**src/rtl/itch_pkg.sv**
```systemverilog
`default_nettype none
// ============================================================================
// Module      : itch_pkg
// Description : Shared constants for the ITCH message dispatcher: message type
//               bytes, expected message lengths (type byte included), one-hot
//               decoder indices and the assembly buffer size.
// Revision    : 1.0 - initial release
// ============================================================================
package itch_pkg;

    // Assembly buffer depth in bytes; the byte counter only needs enough
    // bits to address this buffer.
    localparam int MAX_MSG_BYTES = 64;
    localparam int CNT_BITS      = $clog2(MAX_MSG_BYTES);

    typedef logic [CNT_BITS-1:0] len_t;

    // Message type bytes (ASCII)
    localparam logic [7:0] TYPE_ADD_ORDER      = 8'h41; // 'A'
    localparam logic [7:0] TYPE_ORDER_CANCEL   = 8'h58; // 'X'
    localparam logic [7:0] TYPE_ORDER_DELETE   = 8'h44; // 'D'
    localparam logic [7:0] TYPE_ORDER_REPLACE  = 8'h55; // 'U'
    localparam logic [7:0] TYPE_ORDER_EXECUTED = 8'h45; // 'E'

    // Expected total lengths, including the type byte
    localparam len_t LEN_ADD_ORDER      = len_t'(36);
    localparam len_t LEN_ORDER_CANCEL   = len_t'(23);
    localparam len_t LEN_ORDER_DELETE   = len_t'(19);
    localparam len_t LEN_ORDER_REPLACE  = len_t'(35);
    localparam len_t LEN_ORDER_EXECUTED = len_t'(31);

    // Bit positions in the one-hot dispatch vector
    localparam int IDX_ADD_ORDER      = 0;
    localparam int IDX_ORDER_CANCEL   = 1;
    localparam int IDX_ORDER_DELETE   = 2;
    localparam int IDX_ORDER_REPLACE  = 3;
    localparam int IDX_ORDER_EXECUTED = 4;

endpackage : itch_pkg
`default_nettype wire

```
**src/rtl/itch_type_lookup.sv**
```systemverilog
`default_nettype none
// ============================================================================
// Module      : itch_type_lookup
// Description : Combinational decode of an ITCH type byte into a known flag,
//               the expected message length and the one-hot decoder select.
// Ports       : type_byte  in   first byte of a message
//               known      out  type byte is one of the dispatched types
//               exp_len    out  expected length in bytes (0 when unknown)
//               onehot     out  decoder select (0 when unknown)
// Revision    : 1.0 - initial release
// ============================================================================
module itch_type_lookup
    import itch_pkg::*;
#(
    parameter int NUM_DEC = 5
) (
    input  logic [7:0]         type_byte,
    output logic               known,
    output logic [5:0]         exp_len,
    output logic [NUM_DEC-1:0] onehot
);

    always_comb begin
        known   = 1'b1;
        exp_len = '0;
        onehot  = '0;
        case (type_byte)
            TYPE_ADD_ORDER: begin
                exp_len                   = LEN_ADD_ORDER;
                onehot[IDX_ADD_ORDER]     = 1'b1;
            end
            TYPE_ORDER_CANCEL: begin
                exp_len                   = LEN_ORDER_CANCEL;
                onehot[IDX_ORDER_CANCEL]  = 1'b1;
            end
            TYPE_ORDER_DELETE: begin
                exp_len                   = LEN_ORDER_DELETE;
                onehot[IDX_ORDER_DELETE]  = 1'b1;
            end
            TYPE_ORDER_REPLACE: begin
                exp_len                   = LEN_ORDER_REPLACE;
                onehot[IDX_ORDER_REPLACE] = 1'b1;
            end
            TYPE_ORDER_EXECUTED: begin
                exp_len                     = LEN_ORDER_EXECUTED;
                onehot[IDX_ORDER_EXECUTED]  = 1'b1;
            end
            default: begin
                known = 1'b0;
            end
        endcase
    end

endmodule : itch_type_lookup
`default_nettype wire

```
**src/rtl/itch_msg_dispatcher.sv**
```systemverilog
`default_nettype none
// ============================================================================
// Module      : itch_msg_dispatcher
// Description : Assembles an ITCH byte stream MSB-first into a 512-bit payload,
//               checks the length against the per-type expected length and
//               hands the message to one decoder with a one-hot valid/ready
//               handshake. Malformed messages are dropped and counted.
// Ports       : clk, rst_n       clock, synchronous active-low reset
//               in_valid/in_ready/in_byte/in_last   byte stream input
//               payload          assembled message, byte i at [511-8i -: 8]
//               dec_valid        one-hot dispatch (A,X,D,U,E = bit0..bit4)
//               out_ready        decoder bank accepts the dispatch
//               length_error     one-cycle pulse on a length mismatch
//               unknown_type     one-cycle pulse on an unrecognised type
//               msg_count        messages dispatched (wraps)
//               drop_count       messages dropped (wraps)
// Revision    : 1.0 - initial release
// ============================================================================
module itch_msg_dispatcher
    import itch_pkg::*;
#(
    parameter int NUM_DEC = 5,
    parameter int CNT_W   = 16
) (
    input  logic               clk,
    input  logic               rst_n,
    input  logic               in_valid,
    input  logic [7:0]         in_byte,
    input  logic               in_last,
    output logic               in_ready,
    output logic [511:0]       payload,
    output logic [NUM_DEC-1:0] dec_valid,
    input  logic               out_ready,
    output logic               length_error,
    output logic               unknown_type,
    output logic [CNT_W-1:0]   msg_count,
    output logic [CNT_W-1:0]   drop_count
);

    localparam logic [1:0] ST_IDLE     = 2'd0;
    localparam logic [1:0] ST_COLLECT  = 2'd1;
    localparam logic [1:0] ST_DISPATCH = 2'd2;
    localparam logic [1:0] ST_DROP     = 2'd3;

    logic [1:0]         r_state;
    logic [511:0]       r_payload;
    logic [NUM_DEC-1:0] r_dec_valid;
    logic [NUM_DEC-1:0] r_onehot;
    len_t               r_cnt;
    len_t               r_exp_len;
    logic               r_length_error;
    logic               r_unknown_type;
    logic [CNT_W-1:0]   r_msg_count;
    logic [CNT_W-1:0]   r_drop_count;

    logic               w_known;
    logic [5:0]         w_exp_len;
    logic [NUM_DEC-1:0] w_onehot;
    logic               w_accept;
    len_t               w_cnt_next;
    logic               w_at_len;
    logic [8:0]         w_wr_msb;

    itch_type_lookup #(
        .NUM_DEC   (NUM_DEC)
    ) u_type_lookup (
        .type_byte (in_byte),
        .known     (w_known),
        .exp_len   (w_exp_len),
        .onehot    (w_onehot)
    );

    always_comb begin
        in_ready   = (r_state != ST_DISPATCH);
        w_accept   = in_valid && in_ready;
        w_cnt_next = r_cnt + len_t'(1);
        // True when the byte being accepted is the last one the type allows.
        w_at_len   = (w_cnt_next == r_exp_len);
        // MSB of byte slot r_cnt: 511 - 8*r_cnt
        w_wr_msb   = 9'd511 - {r_cnt, 3'b000};
    end

    always_ff @(posedge clk) begin
        if (!rst_n) begin
            r_state        <= ST_IDLE;
            r_payload      <= '0;
            r_dec_valid    <= '0;
            r_onehot       <= '0;
            r_cnt          <= '0;
            r_exp_len      <= '0;
            r_length_error <= 1'b0;
            r_unknown_type <= 1'b0;
            r_msg_count    <= '0;
            r_drop_count   <= '0;
        end else begin
            // Error flags are single-cycle pulses.
            r_length_error <= 1'b0;
            r_unknown_type <= 1'b0;

            case (r_state)
                ST_IDLE: begin
                    if (w_accept) begin
                        r_payload <= {in_byte, 504'd0};
                        r_cnt     <= len_t'(1);
                        if (!w_known) begin
                            r_unknown_type <= 1'b1;
                            r_drop_count   <= r_drop_count + CNT_W'(1);
                            r_state        <= in_last ? ST_IDLE : ST_DROP;
                        end else if (in_last) begin
                            r_length_error <= 1'b1;
                            r_drop_count   <= r_drop_count + CNT_W'(1);
                            r_state        <= ST_IDLE;
                        end else begin
                            r_exp_len <= w_exp_len;
                            r_onehot  <= w_onehot;
                            r_state   <= ST_COLLECT;
                        end
                    end
                end

                ST_COLLECT: begin
                    if (w_accept) begin
                        r_payload[w_wr_msb -: 8] <= in_byte;
                        r_cnt                    <= w_cnt_next;
                        if (in_last && w_at_len) begin
                            r_dec_valid <= r_onehot;
                            r_state     <= ST_DISPATCH;
                        end else if (in_last || w_at_len) begin
                            // Short (last too early) or long (no last at the
                            // expected length); a long message drains in DROP.
                            r_length_error <= 1'b1;
                            r_drop_count   <= r_drop_count + CNT_W'(1);
                            r_state        <= in_last ? ST_IDLE : ST_DROP;
                        end
                    end
                end

                ST_DISPATCH: begin
                    if (out_ready) begin
                        r_dec_valid <= '0;
                        r_msg_count <= r_msg_count + CNT_W'(1);
                        r_state     <= ST_IDLE;
                    end
                end

                ST_DROP: begin
                    if (w_accept && in_last) begin
                        r_state <= ST_IDLE;
                    end
                end

                default: begin
                    r_state <= ST_IDLE;
                end
            endcase
        end
    end

    always_comb begin
        payload      = r_payload;
        dec_valid    = r_dec_valid;
        length_error = r_length_error;
        unknown_type = r_unknown_type;
        msg_count    = r_msg_count;
        drop_count   = r_drop_count;
    end

endmodule : itch_msg_dispatcher
`default_nettype wire
```
**config.mk**
```make
export PLATFORM = ihp-sg13g2
export DESIGN_NAME = itch_msg_dispatcher
export DESIGN_NICKNAME = d
export VERILOG_FILES = /design/src/rtl/itch_pkg.sv /design/src/rtl/itch_type_lookup.sv /design/src/rtl/itch_msg_dispatcher.sv
export SDC_FILE = /design/constraint.sdc
export NUM_CORES = 1
export LEC_CHECK = 0
export BUFFER_PORTS_ARGS = -buffer_cell sg13g2_buf_2
export CAP_MARGIN = 30
export CORE_MARGIN = 30
export CORE_UTILIZATION = 55
export CTS_CLUSTER_DIAMETER = 200
export DETAILED_ROUTE_END_ITERATION = 8
export GPL_ROUTABILITY_DRIVEN = 0
export PLACE_DENSITY = 0.78
export SLEW_MARGIN = 10
export SYNTH_ARGS = -nofsm -noshare
export SYNTH_HDL_FRONTEND = slang
export SYNTH_SLANG_ARGS = --single-unit
```
**constraint.sdc**
```tcl
create_clock -name clk -period 1.81 [get_ports clk]
set_input_delay 0.181 -clock clk [delete_from_list [all_inputs] [get_ports clk]]
set_output_delay 0.181 -clock clk [all_outputs]
set_load 0.1 [all_outputs]
```
## Yosys cells after proc, flatten, opt, wreduce, memory -nomap -nowiden

Cells that the tools add are included.

- Register bits: 570
- Input bits: 13
- Output and inout bits: 552
- Logic and storage cells: 95

- Add/sub/neg operators: 5
- Equality and inequality tests: 19
- Shift-type cells: 2
- Mux-type cells: 43
- Bitwise gates (word level): 1
- Reduce and logical (&&, ||, !) cells: 15

Operator list:

| kind | count |
|---|---|
| $mux W512 | 2 |
| $pmux W512 S2 | 1 |
| $shift A8 B11 Y519 const A | 1 |
| $shiftx A8 B11 Y519 | 1 |
| $bwmux W512 | 1 |
| $mux W16 | 6 |
| $eq A8 B7 Y1 const B | 5 |
| $add A16 B1 Y16 const B | 2 |
| $pmux W16 S2 | 1 |
| $pmux W6 S5 | 1 |
| $mux W2 | 8 |
| $ne A2 B2 Y1 const B | 8 |
| $mux W5 | 3 |
| $mux W1 | 14 |
| $mux W6 | 2 |
| $pmux W6 S2 | 1 |
| $neg A9 Y11 | 1 |
| $pmux W5 S2 | 1 |
| $sub A9 B9 Y9 const A | 1 |
| $pmux W2 S4 | 1 |
| $reduce_and A4 Y1 | 2 |
| $add A6 B1 Y6 const B | 1 |
| $eq A6 B6 Y1 | 1 |
| $ne A3 B3 Y1 const B | 2 |
| other kinds (13) | 18 |

## Logic depth before layout (Yosys ltp)

- Word-level depth: 7
- Mapped depth: 11
- Depth with buffers taken out: 6

## Hierarchy

A second synthesis with hierarchy kept.

- Cells, all modules: 2465
- Area total of the unflattened synthesis: 45442.9 um^2

Modules (own cells, without submodules):

| module | instances | cells an instance | area an instance (um^2) | sequential area each (um^2) |
|---|---|---|---|---|
| itch_msg_dispatcher | 1 | 2436 | 45145.4 | 27923.6 |
| itch_type_lookup | 1 | 29 | 297.5 | 0.0 |

## Least setup slack after synthesis

Ideal clock, no wire load.

- Path kind: flip-flop to flip-flop
- Start: register r_drop_count[2] (netlist: drop_count[2])
- End: register r_drop_count[15] (netlist: drop_count[15])
- Setup time: 0.122 ns
- Arrival time: 1.664 ns
- Data required time: 1.688 ns
- Path slack: 0.023 ns
- Cell stages (with the launch flop): 10
- Path buffers: 3
- Clock period less this slack: 1.787 ns
- Path through: dfrbpq_1 buf_2 and4_1 and3_1 buf_4 and4_1 buf_1 nand3_1 nor4_1 mux2_1

- Word-level cells in the longest chain between the ends: 5
- Elaborated cells between the ends (all ways): 8
- Classes of those cells: 1 x add/sub; 7 x mux

RTL lines:

| element | line | text |
|---|---|---|
| start: declaration | itch_msg_dispatcher.sv:54 | `logic [CNT_W-1:0] r_drop_count;` |
| start signal: assignment | itch_msg_dispatcher.sv:107 | `r_drop_count <= r_drop_count + CNT_W'(1);` |
| start signal: assignment | itch_msg_dispatcher.sv:111 | `r_drop_count <= r_drop_count + CNT_W'(1);` |
| start signal: assignment | itch_msg_dispatcher.sv:132 | `r_drop_count <= r_drop_count + CNT_W'(1);` |
| $add A16 B1 Y16 (*) | itch_msg_dispatcher.sv:107, itch_msg_dispatcher.sv:111, itch_msg_dispatcher.sv:132 |  |
| $mux W16 (on tied branches) | itch_msg_dispatcher.sv:128, itch_msg_dispatcher.sv:109 |  |
| $mux W16 (on tied branches) | itch_msg_dispatcher.sv:125, itch_msg_dispatcher.sv:105 |  |
| $mux W16 (on tied branches) | itch_msg_dispatcher.sv:122, itch_msg_dispatcher.sv:102 |  |
| $pmux W16 S2 (*) | itch_msg_dispatcher.sv:100 | `case (r_state)` |

Every way passes the cells marked *; elsewhere a longest branch is shown, timed or not. The select of a mux whose other input is x is not followed.
A chain may end at the register's enable or synchronous reset.

## Worst setup path in the final report

- Start: register r_cnt[1]
- End: register r_payload[218] (netlist: payload[218])

- Word-level cells in the longest chain between the ends: 6
- Elaborated cells between the ends (all ways): 7
- Classes of those cells: 2 x add/sub; 2 x shift; 3 x mux

RTL lines:

| element | line | text |
|---|---|---|
| start: declaration | itch_msg_dispatcher.sv:49 | `len_t r_cnt;` |
| start signal: assignment | itch_msg_dispatcher.sv:104 | `r_cnt <= len_t'(1);` |
| start signal: assignment | itch_msg_dispatcher.sv:124 | `r_cnt <= w_cnt_next;` |
| $sub A9 B9 Y9 (*) | itch_msg_dispatcher.sv:80 | `w_wr_msb = 9'd511 - {r_cnt, 3'b000};` |
| $neg A9 Y11 (*) | itch_msg_dispatcher.sv:123 | `r_payload[w_wr_msb -: 8] <= in_byte;` |
| $shiftx A8 B11 Y519 / $shift A8 B11 Y519 (equally long branches) | itch_msg_dispatcher.sv:123 |  |
| $bwmux W512 (*) | itch_msg_dispatcher.sv:123 |  |
| $mux W512 (*) | itch_msg_dispatcher.sv:122 | `if (w_accept) begin` |
| $pmux W512 S2 (*) | itch_msg_dispatcher.sv:100 |  |
| end signal: assignment | itch_msg_dispatcher.sv:103 | `r_payload <= {in_byte, 504'd0};` |
| end signal: indexed assignment | itch_msg_dispatcher.sv:123 |  |
| end: declaration | itch_msg_dispatcher.sv:46 | `logic [511:0] r_payload;` |

Marked as above.

==> results.toml <==
[global_routing]
antenna_found_initial = 0
overflow = 0
track_usage = 0.1400
first_global_vias = 22387
grt_max_degree = 17
grt_first_pass_wirelength_um = 190600

[placed_design]
port_buffers = 564
dpl.hpwl_um = 108800
place_inst = 3592

[timing]
fanout_violations = 1
hold_slack_ns = 0.06688
drv_slew = 0
slew_headroom = 0.7693
period_minus_slack_ns = 1.745
fin_skew_ns = 0.01044
finalHoldViolCount = 0
finalSetupViolations = 0
worstMarginPinSlew_ns = 0.5784
rsz0062_at_grt = "true"
finalCritPeriodShare = 0.9639
timing.fmax_mhz = 573.2

[setup_path]
path_class = "reg2reg"
r2r-start = "r_cnt[1]"
end_kind = "register"
critPathLaunchType = "register"
critPathArrivalTime_ns = 1.93
r2r_cells = 6
crit_fanout = 8
crit_required_ns = 2.00
r2r_end = "payload[218]"
rrSetupSlack_ns = 0.07

[synthesis]
synth_seq_cells = 568
syn_avg_cell_area_um2 = 18.64
netlist_instances = 2442
synth_area_um2 = 45530
yosysSeqAreaShare = 0.6114
synth_cell_types = 37
ys_warn_count = 1

[routing]
first_pass_iters = 5
drt-metal2-wl_um = 66730
drt_iter0_drc = 1886
routedWlPerCell_um = 36.67
drt_wl_total_um = 137000
vias_per_cell = 6.228
ant_nets = 0
vias = 23266
wl_metal3_um = 60350
route.detailed.drc = 0
wl_metal4_um = 9792

[job]
cap_violations = 0

[worst_hold_path]
min_to = "dec_valid[3]"
worstHoldPathCells = 3
hp-class = "in2reg"
hp-start = "rst_n"

[pwr]
p_per_area_nw_per_um2 = 501.4
power.total_uw = 29920
vdd_ir_drop_max_uv = 16140
p_leak_uw = 1.852

[layout]
instances_no_fill = 3736
n_antenna_cell = 0
nNetsFinal = 3742
drive_above_1_share = 0.2248
area_growth_pct = 31.10

[floorplanning]
core-area_um2 = 82460
die_area_um2 = 120900
rows = 76
start_util = 0.5521
die-width_um = 347.7
die_y_um = 347.7
num_io_pins = 565
num_tap_cells = 0

[status]
status = "complete, but fails checks"
violations = "max-fanout violations"

[clock_network]
cts-buffers-inserted = 88
clockRootBuffer = "buf_16"
cts-htree-levels = 4
cts_max_path_buffers = 3
clk_pin_slew_ns = 0.03
numClockSinks = 568
clock_latency_ns = 0.33
cts_tree = "built"
## metrics by stage
stage,TNS [ns],util,setup WS [ns],instance area (µm²)
6_report,0,0.7238,0.06533,59690
5_1_grt,-0.2284,0.7238,-0.05542,59690
4_1_cts,-0.1101,0.7144,-0.01650,58910
3_5_place_dp,-0.6200,0.6608,-0.05223,54490
3_3_place_gp,-0.2461,0.6608,-0.03949,54490
2_1_floorplan,0,-,0.02349,49640
## report_power, final
group	switching (µW)	internal, µW
logic	898	299
clock network	3900	7780
registers	15.0	17000
## sequential cells by signal (all words and copies together) (netlist names), 2 cells and up
name and flops:
drop_count 16, r_exp_len 5, msg_count 16, r_cnt 6
payload 512, dec_valid 5, r_onehot 4, r_state 2
## how the worst max path moves through the flow
stage	from	to	slack, ns	depth (start not counted)
3_3_place_gp	r_cnt[2]	payload[322]	-0.04	7
5_1_grt	r_cnt[1]	payload[289]	-0.06	7
3_5_place_dp	in_valid	payload[102]	-0.05	8
6_report	r_cnt[1]	payload[218]	0.07	6
4_1_cts	r_cnt[2]	payload[124]	-0.02	7
2_1_floorplan	drop_count[2]	drop_count[15]	0.02	9
## cells in the final DEF (no fill, tap or decap), types with 14 or more instances in the layout
cell type,n
buf_1,271
nand3_1,15
a21oi_1,84
buf_2,635
nor3_1,26
dfrbpq_1,568
nor4_1,46
nor4_2,16
tiehi,568
nand2_1,49
o21ai_1,77
nor2_1,584
buf_4,36
buf_16,97
nand4_1,14
nand2b_1,21
a22oi_1,446
buf_8,37
mux2_1,20
and2_1,35
## kinds of logic after synthesis
family,Yosys count,synth area share
flops,568,0.6114
xor+xnor,24,0.007654
buf+inv,361,0.07854
mux,20,0.007973
simple gates,855,0.1540
compound gates,613,0.1403
other cells,1,0.0001595
## Yosys cell counts
cell,number,area [µm²]
buf_4,46,667.7
dfrbpq_1,568,27830
xor2_1,12,174.2
a21oi_2,2,29.03
nor4_1,46,500.8
nand4_1,14,152.4
nor4_2,16,348.4
nor3_1,26,235.9
a22oi_1,446,4838
tiehi,1,7.258
nor2_1,589,4275
or4_1,1,14.52
nor2_2,3,32.66
nor3_2,3,48.99
and4_1,6,87.09
or3_1,2,25.40
nor2b_1,12,108.9
a21o_1,1,12.70
nand3b_1,2,25.40
or2_1,6,54.43
o21ai_1,77,698.5
mux2_1,20,362.9
buf_8,10,235.9
nand2_2,1,10.89
nand2b_1,21,190.5
buf_16,5,226.8
and3_1,4,50.80
inv_1,12,65.32
buf_2,159,1442
a221oi_1,3,43.55
a21oi_1,84,762.0
nand2_1,51,370.1
and2_1,36,326.6
xnor2_1,12,174.2
nand2b_2,1,14.52
buf_1,129,936.2
nand3_1,15,136.1
## layout make-up
cell class / count / area (µm²)
sequential: 568 / 27830
fill: 3552 / 22770
multi-input combinational: 1512 / 14150
inverter: 12 / 65.32
timing repair buffer: 979 / 9123
tie: 568 / 4122
clock buffer: 97 / 4400
## timing repair
action	in CTS	in global routing
resized for setup	2	12
setup buffers	1	46
hold buffers	0	0
setup endpoints to repair	23	331
endpoints found under the hold margin	0	0
pin swaps	1	27
gates cloned	0	0
## metal layers
layer,vias to the layer above,share of wire,global-route usage
Metal4,18,0.071,0.01105
Metal5,-,0.0010,0.0001123
Metal3,1153,0.44,0.2236
Metal2,11149,0.49,0.3373
Metal1,10946,-,-
## worst max-delay path, stage by stage, from the launching register on
cell and delay (ns):
dfrbpq_1 0.25, or2_1 0.31, buf_1 0.21, nor2_1 0.16, o21ai_1 0.43, a22oi_1 0.14
nor2_1 0.09
(Power assumes the default switching activity.)
